**src/rtl/sync_fifo_ft_pkg.sv**
```systemverilog
// Shared definitions for the single-clock FIFO family: default sizes,
// read-mode constants and the depth helper used by the FIFO and its memory.
package sync_fifo_ft_pkg;

    localparam int SFIFO_DSIZE_DEF = 8;
    localparam int SFIFO_ASIZE_DEF = 2;

    // Read-mode selection for the FWFT parameter
    localparam int FWFT_OFF = 0;
    localparam int FWFT_ON  = 1;

    // What the fill counter does on a given edge
    typedef enum logic [1:0] {
        CNT_HOLD = 2'd0,
        CNT_INC  = 2'd1,
        CNT_DEC  = 2'd2
    } cnt_op_e;

    // Number of entries addressed by an ASIZE-bit address
    function automatic int depth_f(input int asize);
        return 32'sd1 <<< asize;
    endfunction

endpackage

```
**src/rtl/sfifo_mem.sv**
```systemverilog
// DEPTH x DSIZE register array: synchronous write, asynchronous read.
// Shared with the dual-clock FIFO; contents are deliberately not reset.
module sfifo_mem
    import sync_fifo_ft_pkg::*;
#(
    parameter int DSIZE = SFIFO_DSIZE_DEF,
    parameter int ASIZE = SFIFO_ASIZE_DEF
) (
    input  logic             i_clk,
    input  logic             i_we,
    input  logic [ASIZE-1:0] i_waddr,
    input  logic [DSIZE-1:0] i_wdata,
    input  logic [ASIZE-1:0] i_raddr,
    output logic [DSIZE-1:0] o_rdata
);

    localparam int DEPTH = depth_f(ASIZE);

    logic [DSIZE-1:0] mem_q [DEPTH];

    // Store the incoming word when the write port is enabled
    always_ff @(posedge i_clk) begin
        if (i_we) begin
            mem_q[i_waddr] <= i_wdata;
        end
    end

    assign o_rdata = mem_q[i_raddr];

endmodule

```
**src/rtl/sync_fifo_ft.sv**
```systemverilog
// Single-clock FIFO with fill count, almost-full/almost-empty thresholds,
// sticky overflow/underflow flags and selectable first-word-fall-through.
// All status outputs are registered, computed from the next-state count so
// they never depend combinationally on i_wr / i_rd.
module sync_fifo_ft
    import sync_fifo_ft_pkg::*;
#(
    parameter int DSIZE     = SFIFO_DSIZE_DEF,
    parameter int ASIZE     = SFIFO_ASIZE_DEF,
    parameter int FWFT      = FWFT_OFF,
    parameter int AF_THRESH = depth_f(ASIZE) - 1,
    parameter int AE_THRESH = 1
) (
    input  logic             i_clk,
    input  logic             i_rst_n,
    input  logic             i_wr,
    input  logic [DSIZE-1:0] i_wdata,
    output logic             o_wfull,
    output logic             o_almost_full,
    input  logic             i_rd,
    output logic [DSIZE-1:0] o_rdata,
    output logic             o_rempty,
    output logic             o_almost_empty,
    output logic [ASIZE:0]   o_count,
    output logic             o_overflow,
    output logic             o_underflow,
    input  logic             i_clr_err
);

    localparam int DEPTH = depth_f(ASIZE);

    localparam logic [ASIZE:0] DEPTH_L  = DEPTH[ASIZE:0];
    localparam logic [ASIZE:0] AF_TH_L  = AF_THRESH[ASIZE:0];
    localparam logic [ASIZE:0] AE_TH_L  = AE_THRESH[ASIZE:0];
    localparam logic [ASIZE:0] ONE_L    = {{ASIZE{1'b0}}, 1'b1};
    localparam logic [ASIZE:0] ZERO_L   = {(ASIZE+1){1'b0}};

    // Reject illegal configurations at elaboration time
    if ((AF_THRESH < 1) || (AF_THRESH > DEPTH)) begin : g_bad_af
        $fatal(1, "sync_fifo_ft: AF_THRESH must be within 1..DEPTH");
    end else begin : g_ok_af
    end

    if ((AE_THRESH < 0) || (AE_THRESH > DEPTH - 1)) begin : g_bad_ae
        $fatal(1, "sync_fifo_ft: AE_THRESH must be within 0..DEPTH-1");
    end else begin : g_ok_ae
    end

    if ((FWFT != FWFT_OFF) && (FWFT != FWFT_ON)) begin : g_bad_fwft
        $fatal(1, "sync_fifo_ft: FWFT must be FWFT_OFF or FWFT_ON");
    end else begin : g_ok_fwft
    end

    // State registers and their next-state values
    logic [ASIZE:0]   wptr_q,  wptr_d;
    logic [ASIZE:0]   rptr_q,  rptr_d;
    logic [ASIZE:0]   count_q, count_d;
    logic [DSIZE-1:0] rdata_q, rdata_d;
    logic             wfull_q, wfull_d;
    logic             rempty_q, rempty_d;
    logic             afull_q, afull_d;
    logic             aempty_q, aempty_d;
    logic             ovf_q,   ovf_d;
    logic             udf_q,   udf_d;

    logic             wr_ok_s;
    logic             rd_ok_s;
    cnt_op_e          cnt_op_s;
    logic [DSIZE-1:0] mem_rdata_s;

    sfifo_mem #(
        .DSIZE (DSIZE),
        .ASIZE (ASIZE)
    ) u_mem (
        .i_clk   (i_clk),
        .i_we    (wr_ok_s),
        .i_waddr (wptr_q[ASIZE-1:0]),
        .i_wdata (i_wdata),
        .i_raddr (rptr_q[ASIZE-1:0]),
        .o_rdata (mem_rdata_s)
    );

    // Accept decisions use only the registered full/empty state
    always_comb begin
        wr_ok_s = i_wr & ~wfull_q;
        rd_ok_s = i_rd & ~rempty_q;
        case ({wr_ok_s, rd_ok_s})
            2'b10:   cnt_op_s = CNT_INC;
            2'b01:   cnt_op_s = CNT_DEC;
            default: cnt_op_s = CNT_HOLD;
        endcase
    end

    // Next pointers, count and read-data holding register
    always_comb begin
        if (wr_ok_s) begin
            wptr_d = wptr_q + ONE_L;
        end else begin
            wptr_d = wptr_q;
        end

        if (rd_ok_s) begin
            rptr_d  = rptr_q + ONE_L;
            rdata_d = mem_rdata_s;
        end else begin
            rptr_d  = rptr_q;
            rdata_d = rdata_q;
        end

        case (cnt_op_s)
            CNT_INC: count_d = count_q + ONE_L;
            CNT_DEC: count_d = count_q - ONE_L;
            default: count_d = count_q;
        endcase
    end

    // Status flags for the coming cycle, decoded from the next count
    always_comb begin
        wfull_d  = (count_d == DEPTH_L);
        rempty_d = (count_d == ZERO_L);
        afull_d  = (count_d >= AF_TH_L);
        aempty_d = (count_d <= AE_TH_L);
    end

    // Sticky error flags: a new error on the clearing edge takes priority
    always_comb begin
        if (i_wr && wfull_q) begin
            ovf_d = 1'b1;
        end else if (i_clr_err) begin
            ovf_d = 1'b0;
        end else begin
            ovf_d = ovf_q;
        end

        if (i_rd && rempty_q) begin
            udf_d = 1'b1;
        end else if (i_clr_err) begin
            udf_d = 1'b0;
        end else begin
            udf_d = udf_q;
        end
    end

    // Register all FIFO control state; async reset empties the FIFO
    always_ff @(posedge i_clk or negedge i_rst_n) begin
        if (!i_rst_n) begin
            wptr_q   <= ZERO_L;
            rptr_q   <= ZERO_L;
            count_q  <= ZERO_L;
            rdata_q  <= {DSIZE{1'b0}};
            wfull_q  <= 1'b0;
            rempty_q <= 1'b1;
            afull_q  <= 1'b0;
            aempty_q <= 1'b1;
            ovf_q    <= 1'b0;
            udf_q    <= 1'b0;
        end else begin
            wptr_q   <= wptr_d;
            rptr_q   <= rptr_d;
            count_q  <= count_d;
            rdata_q  <= rdata_d;
            wfull_q  <= wfull_d;
            rempty_q <= rempty_d;
            afull_q  <= afull_d;
            aempty_q <= aempty_d;
            ovf_q    <= ovf_d;
            udf_q    <= udf_d;
        end
    end

    // In FWFT mode the head word is shown while data is present; otherwise
    // (and whenever empty) the last popped word is held
    always_comb begin
        if ((FWFT == FWFT_ON) && !rempty_q) begin
            o_rdata = mem_rdata_s;
        end else begin
            o_rdata = rdata_q;
        end
    end

    assign o_wfull        = wfull_q;
    assign o_almost_full  = afull_q;
    assign o_rempty       = rempty_q;
    assign o_almost_empty = aempty_q;
    assign o_count        = count_q;
    assign o_overflow     = ovf_q;
    assign o_underflow    = udf_q;

endmodule
```
**config.mk**
```make
export PLATFORM = ihp-sg13g2
export DESIGN_NAME = sync_fifo_ft
export DESIGN_NICKNAME = d
export VERILOG_FILES = /design/src/rtl/sync_fifo_ft_pkg.sv /design/src/rtl/sfifo_mem.sv /design/src/rtl/sync_fifo_ft.sv
export SDC_FILE = /design/constraint.sdc
export NUM_CORES = 1
export LEC_CHECK = 0
export BUFFER_PORTS_ARGS = -buffer_cell sg13g2_buf_2
export CAP_MARGIN = 20
export CORE_MARGIN = 22
export CORE_UTILIZATION = 45
export CTS_CLUSTER_SIZE = 5
export DETAILED_ROUTE_END_ITERATION = 12
export MAX_ROUTING_LAYER = Metal4
export PLACE_DENSITY = 0.71
export SLEW_MARGIN = 20
export SYNTH_ARGS = -nofsm -noshare
export SYNTH_HDL_FRONTEND = slang
export SYNTH_HIERARCHICAL = 1
export SYNTH_SLANG_ARGS = --single-unit
```
**constraint.sdc**
```tcl
create_clock -name i_clk -period 2.5 [get_ports i_clk]
set_clock_uncertainty 0.15 [all_clocks]
set_input_delay 0.375 -clock i_clk [delete_from_list [all_inputs] [get_ports i_clk]]
set_output_delay 0.375 -clock i_clk [all_outputs]
set_load 0.05 [all_outputs]
```
# Word level (Yosys, flattened, before mapping)
# Memory sizes are Yosys's and may differ from the RTL's. A register that Yosys moved wholly into a read port is not among the register bits.
# Cells that the tools add are included.
# word_totals
ff_bits	15
ramBits	32
in_bits	13
out_inout_bits	17
elab_cells	38
memories	1
# classes
add_sub_neg	4
order_cmp	2
eq_ne	5
muxes	7
bitwise_logic	4
n_reduce_logical	6
# memory_table
name	words	word_bits	read_ports	rd_ports_with_merged_regs	wr	line	source
u_mem.mem_q	4	8	1	1	1	sfifo_mem.sv:19	logic [DSIZE-1:0] mem_q [DEPTH];
# ops
op	n
3-bit by 1-bit adder with 3-bit output (second input constant)	3
3-bit one-hot mux with 2 select lines	1
1-bit two-way mux	5
2-bit by 1-bit == test with 1-bit output (second input constant)	2
2-bit == test (second input constant)	2
2-bit one-hot mux with 2 select lines	1
2-bit nonzero test	2
3-bit == test (second input constant)	1
3-bit by 2-bit greater-or-equal comparator with 1-bit output (second input constant)	1
3-bit by 1-bit less-or-equal comparator with 1-bit output (second input constant)	1
3-bit zero test	1
3-bit by 1-bit subtractor with 3-bit output (second input constant)	1
1-bit bitwise AND	2
1-bit logical AND	2
1-bit NOT	2
1-bit zero test	1

# Logic depth before layout (Yosys ltp)
# Gate-level depths: netlist of run 1.
# logic_depth
word_depth	7
depth_mapped	5

# Hierarchy
# The synthesis of run 1 kept the hierarchy.
# modules_own_cells
module	instances	cells_each	area_per_inst_um2	seq_area_each_um2
sfifo_mem	1	83	2561.9	1567.6
sync_fifo_ft	1	78	1692.8	1028.8

# Worst setup path after synthesis of run 1
# OpenSTA, ideal clock, no wires.
# synth_timing
kind	input to register
from	in i_wr
to	mem u_mem/mem_q[0][0] (netlist bit)
arrival_time_ns	1.111
path_slack_ns	1.118
path_stages	5
n_path_buf	1
cell_sequence	nor2b_2 -> buf_4 -> inv_4 -> nor3_2 -> mux2_1
# synth_between
elab_chain_cells	3
# synth_lines
element	line	source
start, declared	sync_fifo_ft.sv:16	input logic i_wr,
1-bit bitwise AND	sync_fifo_ft.sv:85	wr_ok_s = i_wr & ~wfull_q;
via wr_ok_s	sync_fifo_ft.sv:66	logic wr_ok_s;
1-bit two-way mux	sfifo_mem.sv:23	if (i_we) begin
1-bit two-way mux (implied by the code)	sfifo_mem.sv:24	mem_q[i_waddr] <= i_wdata;
end, declared	sfifo_mem.sv:19	
# The timed path passes the listed nets, and every way through them passes these cells.

# Worst setup path in the final report of run 1
# layout_timing
from	in i_wr
to	mem u_mem/mem_q[2][5] (netlist bit)
# layout_between
elab_chain_cells	3
# layout_lines
element	line
1-bit bitwise AND	sync_fifo_ft.sv:85
1-bit two-way mux	sfifo_mem.sv:23
1-bit two-way mux (implied by the code)	sfifo_mem.sv:24
# Every way passes these cells.

==> results.yml, run 1 <==
run_status:
  status: "finished clean"
routing:
  post_drt_wl_per_cell_um: 26.3
  drtAntennaViolNets: 0
  routed_wirelength_um: 6150
  dr_wl_metal3_um: 3020
  vias: 1322
  drt-metal2-wl_um: 3130
  firstDrtPassIters: 4
  drc: 0
  drtIter0Drc: 87
  route.metal4.wl_um: 0
  vias_per_cell: 5.65
clock_network:
  cts_max_path_buffers: 2
  h-tree-depth: 3
  postCtsSetupBuffers: 0
  clkTransAtPathRegs_ps: 50
  cts_tree: "done"
  cts_resized: 0
  clock_tree.root_cell: "buf_4"
  cts_sinks: 53
  cts_made_buffers: 9
  cts_hold_buf: 0
  clock_latency_ps: 230
timing:
  drv_fanout: 0
  rsz0062_at_grt: "false"
  fmax_mhz: 699
  min_period_over_period_pct: 57.2
  slew_headroom_pct: 77.0
  hold_ws_ps: 129
  fin_crit_ps: 1430
  setup_viol: 0
  slew_violations: 0
  finalHoldViolCount: 0
  worst_pin_slew_ps: 577
  setup_tns_ps: 0
place:
  gp_congestion: 0.619
  dp_hpwl_um: 4580
  portBuffers: 29
  place_area_mm2: 0.00473
finish:
  layout_commonest_cell: "dfrbpq_1"
  syn_to_final_growth_pct: 14.7
  final_area_mm2: 0.00488
  nets: 246
  drive_gt1_share_pct: 18.8
  antenna_cells: 0
  final_cell_mix: "dfrbpq_1 (53), mux2_1 (41), tiehi (32), buf_2 (29)"
die:
  ios: 30
  fp.dieArea_mm2: 0.0199
  die_height_um: 141
  rows: 25
  tap_cells: 0
  core_area_mm2: 0.00916
  initial_utilization_pct: 46.4
  die_w_um: 141
worst_hold_path:
  hold_path_depth: 1
  min_path_type: "flip-flop to flip-flop"
  hold_start: "rptr_q[1]$_DFFE_PN0P_"
critical_path:
  reg2reg_from: "o_wfull$_DFF_PN0_"
  critPathArrivalTime_ps: 1390
  slowest_delay_ps: 520
  path_class: "primary input to flip-flop"
  slowest_stage: "nand3_1"
  cp_num_buf_inv: 1
  cp-start-kind: "primary input"
  path_depth: 4
  required_ps: 2460
  critPathCaptureType: "flip-flop"
  startpoint: "i_wr"
  critical_path.max_fanout: 8
  critical-path-top-delay-family: "simple AND/OR/NAND/NOR gates"
  worstRegToRegCells: 3
  worstPathCellList: "buf_2 -> nor2b_2 -> nand3_1 -> mux2_1"
yosys:
  synthFlopType: "dfrbpq_1"
  synth_seq_cells: 53
  synth_cells: 161
  avgSynthCellArea_um2: 26.4
  yosys.area.top_type: "dfrbpq_1"
  ys_top_cells_by_area: "dfrbpq_1 (61%), mux2_1 (17%), mux4_1 (7.2%)"
  netlist.area_leader.share_pct: 61.0
  synth.distinct_cells: 29
  yosysSeqAreaShare_pct: 61.0
  syn_area_mm2: 0.00425
  ys_warn_count: 4
power_and_ir_drop:
  totalPowerFinal_w: 0.00330
  peakVddDrop_v: 0.00402
  p_per_area_mw_per_mm2: 676
  p_leak_nw: 295
global_routing:
  antenna_found_initial: 0
  grt_use_total_pct: 6.12
  grt_pass1_vias: 1499
  grt_pass1_wl_um: 9420
  overflow: 0
  grt_max_degree: 9
run:
  maxCapViolCount: 0
==> cells by family (layout without fill, tap and decap cells) <==
group                  after synthesis  after routing  synth area share (%)
buffers and inverters               15             57                  2.86
other                                1             32                 0.171
flip-flops                          53             53                  61.0
multiplexers                        49             49                  24.6
AO/OA/AOI/OAI                       11             11                  2.90
XOR/XNOR                             8              8                  2.73
AND/OR/NAND/NOR                     24             24                  5.67
==> per-layer routing <==
layer	track usage [%]	vias to the layer above	part of all wire (%)
Metal2	10.1	575	51
Metal1	-	745	-
Metal5	-	-	0
Metal3	7.75	2	49
Metal4	0	0	0
==> report_power, final <==
group          internal (W)  switching [W]
logic              0.000566       0.000509
clock network      0.000136       0.000170
registers           0.00174       0.000179
==> synthesized netlist by cell type, types with 3 or more instances <==
library cell	instances
buf_1	4
xnor2_1	6
inv_1	5
nor3_1	3
a21o_1	4
o21ai_1	4
dfrbpq_1	53
mux2_1	41
nand3_1	3
mux4_1	8
==> area by class of cell <==
cell class	instances	area, um^2
clock inverter	3	16.3
sequential	53	2600
multi-input combinational	92	1530
tie	32	232
timing repair buffer	38	328
fill	488	4280
clock buffer	9	131
inverter	7	45.4
==> worst register-to-register path, delay by kind of cell, from the launching register on <==
family,cells,stage delay [ps]
DFF,1,200
muxes,1,240
and+or+nand+nor,2,670
==> state kept, by name, indices dropped and copies added (netlist names) <==
name,flops
u_mem/mem_q,32
o_rdata,8
o_count,3
rptr_q,2
wptr_q,2
o_almost_empty,1
o_almost_full,1
o_overflow,1
o_rempty,1
o_underflow,1
o_wfull,1
==> through the flow <==
step	utilization, %	setup slack [ps]	cells
floorplan	-	1120	192
global placement	51.6	793	222
detailed placement	51.6	814	222
CTS	53.2	1050	234
global route	53.2	1010	234
finish	53.2	1070	234
==> final timing paths <==
kind	to	slack (ps)
worst max-delay path	u_mem/mem_q[2][5]$_DFFE_PP_	1070
worst min register to register	rptr_q[1]$_DFFE_PN0P_	130
worst max register to register	u_mem/mem_q[2][5]$_DFFE_PP_	1110
min in group asynchronous	o_count[1]$_DFF_PN0_	230
max in group asynchronous	o_rdata[2]$_DFFE_PN0P_	1640
worst min-delay path	rptr_q[1]$_DFFE_PN0P_	130
Power figures use the tool's default switching activity.
==> run 2, diff against run 1 <==
--- a/config.mk
+++ b/config.mk
@@ -12,7 +12,7 @@
 export CTS_CLUSTER_SIZE = 5
 export DETAILED_ROUTE_END_ITERATION = 12
 export MAX_ROUTING_LAYER = Metal4
-export PLACE_DENSITY = 0.71
+export PLACE_DENSITY = 0.74
 export SLEW_MARGIN = 20
 export SYNTH_ARGS = -nofsm -noshare
 export SYNTH_HDL_FRONTEND = slang
==> constraint.sdc (replaced) <==
create_clock -name i_clk -period 1.25 [get_ports i_clk]
set_clock_uncertainty 0.15 [all_clocks]
set_input_delay 0.1875 -clock i_clk [delete_from_list [all_inputs] [get_ports i_clk]]
set_output_delay 0.1875 -clock i_clk [all_outputs]
set_load 0.05 [all_outputs]
==> run 2 against run 1 <==
  * Clock power increased by 98%
  * Sequential share of layout area decreased by 2.2 points
  * Largest cell class unchanged
  * Global-route usage increased by 0.11 points
  * Sequential power rose by 99%
  * Clock-buffer cell count stayed put
  * First-iteration DRC count is 31% lower
  * Final cell count grew 5.6%
  * Via count rose by 3.1%
==> results.yml, run 2 (synthesized netlist as in run 1, its figures left out) <==
finish:
  nets: 259
  largest_reg_flops: 32
  final_area_mm2: 0.00509
  drive_gt1_share_pct: 21.5
  layout_commonest_cell: "dfrbpq_1"
  regMostFlops: "u_mem/mem_q"
  seq_area_mm2: 0.00260
  antenna_cells: 0
  final_cells: 247
  syn_to_final_growth_pct: 19.7
  final_cell_mix: "dfrbpq_1 (52), mux2_1 (41), buf_2 (33), tiehi (32)"
  multiInputGateArea_mm2: 0.00153
  fill_cells: 468
power_and_ir_drop:
  peakVddDrop_v: 0.0226
  p_per_area_mw_per_mm2: 1320
  p_leak_nw: 290
clock_network:
  cts_tree: "done"
  cts_max_path_buffers: 2
  clock_tree.root_cell: "buf_4"
  cts_sinks: 53
  h-tree-depth: 3
  clkTransAtPathRegs_ps: 50
  cts_made_buffers: 9
  clock_latency_ps: 230
timing:
  fmax_mhz: 906
  min_period_over_period_pct: 88.3
  setup_viol: 0
  setup_tns_ps: 0
  slew_violations: 0
  fin_crit_ps: 1100
  slew_headroom_pct: 90.7
  drv_fanout: 0
  worst_pin_slew_ps: 234
  fin_ws_ps: 146
  finalHoldViolCount: 0
  rsz0062_at_grt: "false"
critical_path:
  cp-start-kind: "flip-flop"
  path_class: "flip-flop to flip-flop"
  worstRegToRegCells: 5
  reg2reg_slack_ps: 150
  rr_endpoint: "o_rempty$_DFF_PN1_"
  reg2reg_from: "o_wfull$_DFF_PN0_"
  slowest_stage: "dfrbpq_2"
  worstPathCellList: "nor2b_2 -> buf_8 -> and4_1 -> o21ai_1 -> nor2b_1"
  critPathArrivalTime_ps: 1070
  required_ps: 1220
  cp_num_buf_inv: 1
  critical-path-top-delay-family: "simple AND/OR/NAND/NOR gates"
  critical_path.max_fanout: 8
  slowest_delay_ps: 200
  critPathCaptureType: "flip-flop"
global_routing:
  grt_pass1_wl_um: 9530
  use_metal3_pct: 7.43
  grt_pass1_vias: 1509
  grt_use_total_pct: 6.23
  overflow: 0
  top_usage_layer: "Metal2"
  grt_use_metal4_pct: 0
  grt_max_degree: 9
  antenna_found_initial: 0
  grt.metal2_usage_pct: 10.9
place:
  dp_hpwl_um: 4680
  portBuffers: 29
  gp_congestion: 0.594
  placed_cells: 230
  place_ws_ps: 43.4
  place_area_mm2: 0.00486
worst_hold_path:
  hold_path_depth: 2
  hold_start: "i_wdata[5]"
  min_path_type: "primary input to flip-flop"
  hold_path_end: "u_mem/mem_q[1][5]$_DFFE_PP_"
routing:
  vias_per_cell: 5.52
  drtAntennaViolNets: 0
  route.metal4.wl_um: 20
  drc: 0
  post_drt_wl_per_cell_um: 24.9
  vias: 1363
  firstDrtPassIters: 4
  dr_wl_metal3_um: 2870
  drtIter0Drc: 60
  drt-metal2-wl_um: 3260
  routed_wirelength_um: 6150
die:
  die_w_um: 141
  initial_utilization_pct: 46.4
  ios: 30
  core_area_mm2: 0.00916
  die_height_um: 141
  tap_cells: 0
  rows: 25
  fp.dieArea_mm2: 0.0199
run:
  maxCapViolCount: 0
run_status:
  status: "finished clean"
-- run 2: cell types whose count changed in the layout (fill, tap and decap cells not counted), sizes merged --
cell,change
dlygate4sd3,+5
buf,+8
-- run 2: repair_timing --
action / CTS / global route
hold buffers: 1 / 4
setup endpoints to repair: 0 / 0
setup buffers: 0 / 0
gates resized for setup: 0 / 0
hold endpoints to repair: 1 / 5
-- run 2: worst max path at each step --
stage / endpoint / slack, ps / depth (start not counted) / startpoint
floorplan: u_mem/mem_q[1][0]$_DFFE_PP_ / 40 / 5 / o_wfull$_DFF_PN0_
global placement: o_almost_empty$_DFF_PN1_ / 60 / 6 / i_wr
detailed placement: o_rempty$_DFF_PN1_ / 40 / 6 / i_wr
CTS: o_rempty$_DFF_PN1_ / 150 / 5 / o_wfull$_DFF_PN0_
global route: o_almost_empty$_DFF_PN1_ / 70 / 4 / o_rempty$_DFF_PN1_
finish: o_rempty$_DFF_PN1_ / 150 / 5 / o_wfull$_DFF_PN0_
-- run 2: layout make-up --
cell class	instances	share of cell area, %
sequential	53	51.0
multi-input combinational	92	30.0
timing repair buffer	51	10.6
tie	32	4.56
clock buffer	9	2.57
inverter	7	0.891
clock inverter	3	0.321
-- run 2: where the power goes --
| part | total (W) | internal, W | switching (W) |
|---|---|---|---|
| combinational | 0.00227 | 0.00122 | 0.00105 |
| sequential | 0.00383 | 0.00348 | 0.000348 |
| clock | 0.000607 | 0.000272 | 0.000335 |
| total | 0.00671 | 0.00498 | 0.00174 |
-- run 2: worst register-to-register path, stage delays in order, from the launching register on --
cell	delay, ps
dfrbpq_2	200
nor2b_2	160
buf_8	140
and4_1	190
o21ai_1	80
nor2b_1	70
-- run 2: metal layers --
| layer | up-vias | part of all wire [%] |
|---|---|---|
| Metal3 | 6 | 47 |
| Metal4 | 0 | 0.33 |
| Metal1 | 767 | - |
| Metal2 | 590 | 53 |
| Metal5 | - | 0 |
-- run 2: stage by stage --
step | hold WS (ps) | utilization [%] | power, W
3_5_place_dp | 142 | 53.1 | 0.00618
3_3_place_gp | 119 | 53.1 | 0.00613
5_1_grt | 0.830 | 55.6 | 0.00702
2_1_floorplan | 108 | - | 0.00553
4_1_cts | 6.20 | 54.9 | 0.00678
6_report | 14.7 | 55.6 | 0.00671
==> run 3, diff against run 2 <==
--- a/config.mk
+++ b/config.mk
@@ -12,7 +12,7 @@
 export CTS_CLUSTER_SIZE = 5
 export DETAILED_ROUTE_END_ITERATION = 12
 export MAX_ROUTING_LAYER = Metal4
-export PLACE_DENSITY = 0.74
+export PLACE_DENSITY = 0.71
 export SLEW_MARGIN = 20
 export SYNTH_ARGS = -nofsm -noshare
 export SYNTH_HDL_FRONTEND = slang
==> constraint.sdc (replaced) <==
create_clock -name i_clk -period 1.3 [get_ports i_clk]
set_clock_uncertainty 0.15 [all_clocks]
set_input_delay 0.195 -clock i_clk [delete_from_list [all_inputs] [get_ports i_clk]]
set_output_delay 0.195 -clock i_clk [all_outputs]
set_load 0.05 [all_outputs]
==> run 3 against run 2 <==
  * Hold slack gained 8.2 ps
  * First-iteration DRC count shrank 53%
  * Via count increased by 1.5%
  * Global-route usage grew 0.057 points
  * Combinational power is 4% lower
  * Maximum frequency down 2.2%
  * Clock-buffer cell count is the same
  * Power is 4.1% lower
  * Largest power group unchanged
==> results.yml, run 3 (synthesized netlist as in run 1, its figures left out) <==
routing:
  drc: 0
  drtIter0Drc: 28
  vias: 1384
  vias_per_cell: 5.77
  drtAntennaViolNets: 0
  routed_wirelength_um: 6260
  post_drt_wl_per_cell_um: 26.1
  firstDrtPassIters: 4
place:
  portBuffers: 29
  dp_hpwl_um: 4620
  place_area_mm2: 0.00485
  gp_congestion: 0.622
clock_network:
  clock_tree.root_cell: "buf_4"
  clkTransAtPathRegs_ps: 50
  cts_tree: "done"
  cts_max_path_buffers: 2
  cts_sinks: 53
  cts_made_buffers: 9
  postCtsSetupBuffers: 0
  cts_hold_buf: 0
  clock_latency_ps: 230
  cts_resized: 0
  h-tree-depth: 3
critical_path:
  worstPathCellList: "nor2b_2 -> buf_8 -> nand2_1 -> mux2_1 -> a221oi_1"
  required_ps: 1240
  slowest_delay_ps: 200
  critPathCaptureType: "flip-flop"
  critical_path.max_fanout: 8
  cp-start-kind: "flip-flop"
  critPathArrivalTime_ps: 1070
  slowest_stage: "dfrbpq_1"
  path_class: "flip-flop to flip-flop"
run_status:
  status: "finished clean"
die:
  tap_cells: 0
  rows: 25
  core_area_mm2: 0.00916
  die_height_um: 141
  ios: 30
  fp.dieArea_mm2: 0.0199
  die_w_um: 141
  initial_utilization_pct: 46.4
global_routing:
  grt_max_degree: 9
  overflow: 0
  grt_use_total_pct: 6.29
  antenna_found_initial: 0
  grt_pass1_vias: 1511
  grt_pass1_wl_um: 9780
finish:
  multiInputGateArea_mm2: 0.00153
  layout_commonest_cell: "dfrbpq_1"
  antenna_cells: 0
  regMostFlops: "u_mem/mem_q"
  nets: 252
  largest_reg_flops: 32
  syn_to_final_growth_pct: 17.4
  seq_area_mm2: 0.00260
  fill_cells: 475
  final_area_mm2: 0.00500
  final_cell_mix: "dfrbpq_1 (53), mux2_1 (41), buf_2 (33), tiehi (32), buf_4 (9)"
  drive_gt1_share_pct: 21.7
  post-route-util_pct: 54.5
timing:
  worst_pin_slew_ps: 255
  finalHoldViolCount: 0
  setup_viol: 0
  rsz0062_at_grt: "false"
  slew_headroom_pct: 89.8
  setup_tns_ps: 0
  drv_fanout: 0
  slew_violations: 0
  min_period_over_period_pct: 86.9
  fin_crit_ps: 1130
  fmax_mhz: 886
power_and_ir_drop:
  p_per_area_mw_per_mm2: 1290
  p_leak_nw: 293
  totalPowerFinal_w: 0.00644
  peakVddDrop_v: 0.0110
run:
  maxCapViolCount: 0
worst_hold_path:
  min_path_type: "primary input to flip-flop"
run 3: final cells by class:
| class | count | area share, % |
|---|---|---|
| flip-flops and latches | 53 | 52.0 |
| multi-input cells | 92 | 30.6 |
| repair buffers | 44 | 8.90 |
| tie cells | 32 | 4.65 |
| clock buffers | 9 | 2.62 |
| inverters | 7 | 0.908 |
| clock inverters | 3 | 0.327 |
run 3: where the power goes:
| group | total, W | internal [W] | switching, W |
|---|---|---|---|
| Sequential | 0.00368 | 0.00334 | 0.000336 |
| Clock | 0.000592 | 0.000262 | 0.000329 |
| Combinational | 0.00217 | 0.00116 | 0.00100 |
| Total | 0.00644 | 0.00477 | 0.00167 |
run 3: path summary, 6_finish.rpt:
path	to	startpoint	slack (ps)	cells after the start
max	o_almost_empty$_DFF_PN1_	o_wfull$_DFF_PN0_	170	5
min	o_overflow$_DFFE_PN0P_	i_wr	20	3
max reg2reg	o_almost_empty$_DFF_PN1_	o_wfull$_DFF_PN0_	170	5
min reg2reg	o_overflow$_DFFE_PN0P_	o_overflow$_DFFE_PN0P_	160	2
max in group asynchronous	wptr_q[0]$_DFFE_PN0P_	i_rst_n	650	2
min in group asynchronous	o_rdata[7]$_DFFE_PN0P_	i_rst_n	40	1
run 3: worst max-delay path: cells and delay by family, from the launching register on:
family	cells	cell delay, ps
buffers and inverters	1	140
AO/OA/AOI/OAI	1	130
multiplexers	1	140
AND/OR/NAND/NOR	2	240
flip-flops	1	200
run 3: per-layer routing:
metal	up-vias	track usage (%)	wire (um)
Metal1	758	-	-
Metal2	615	10.5	3170
Metal3	11	7.83	3020
Metal4	0	0	78
Metal5	-	-	0
run 3: stage by stage:
stage               setup slack [ps]  cells  hold slack (ps)
global route                    62.0    240             11.3
CTS                              176    240             16.8
global placement                84.8    228              142
finish                           171    240             22.8
detailed placement              80.8    228              156
floorplan                       14.7    192              108
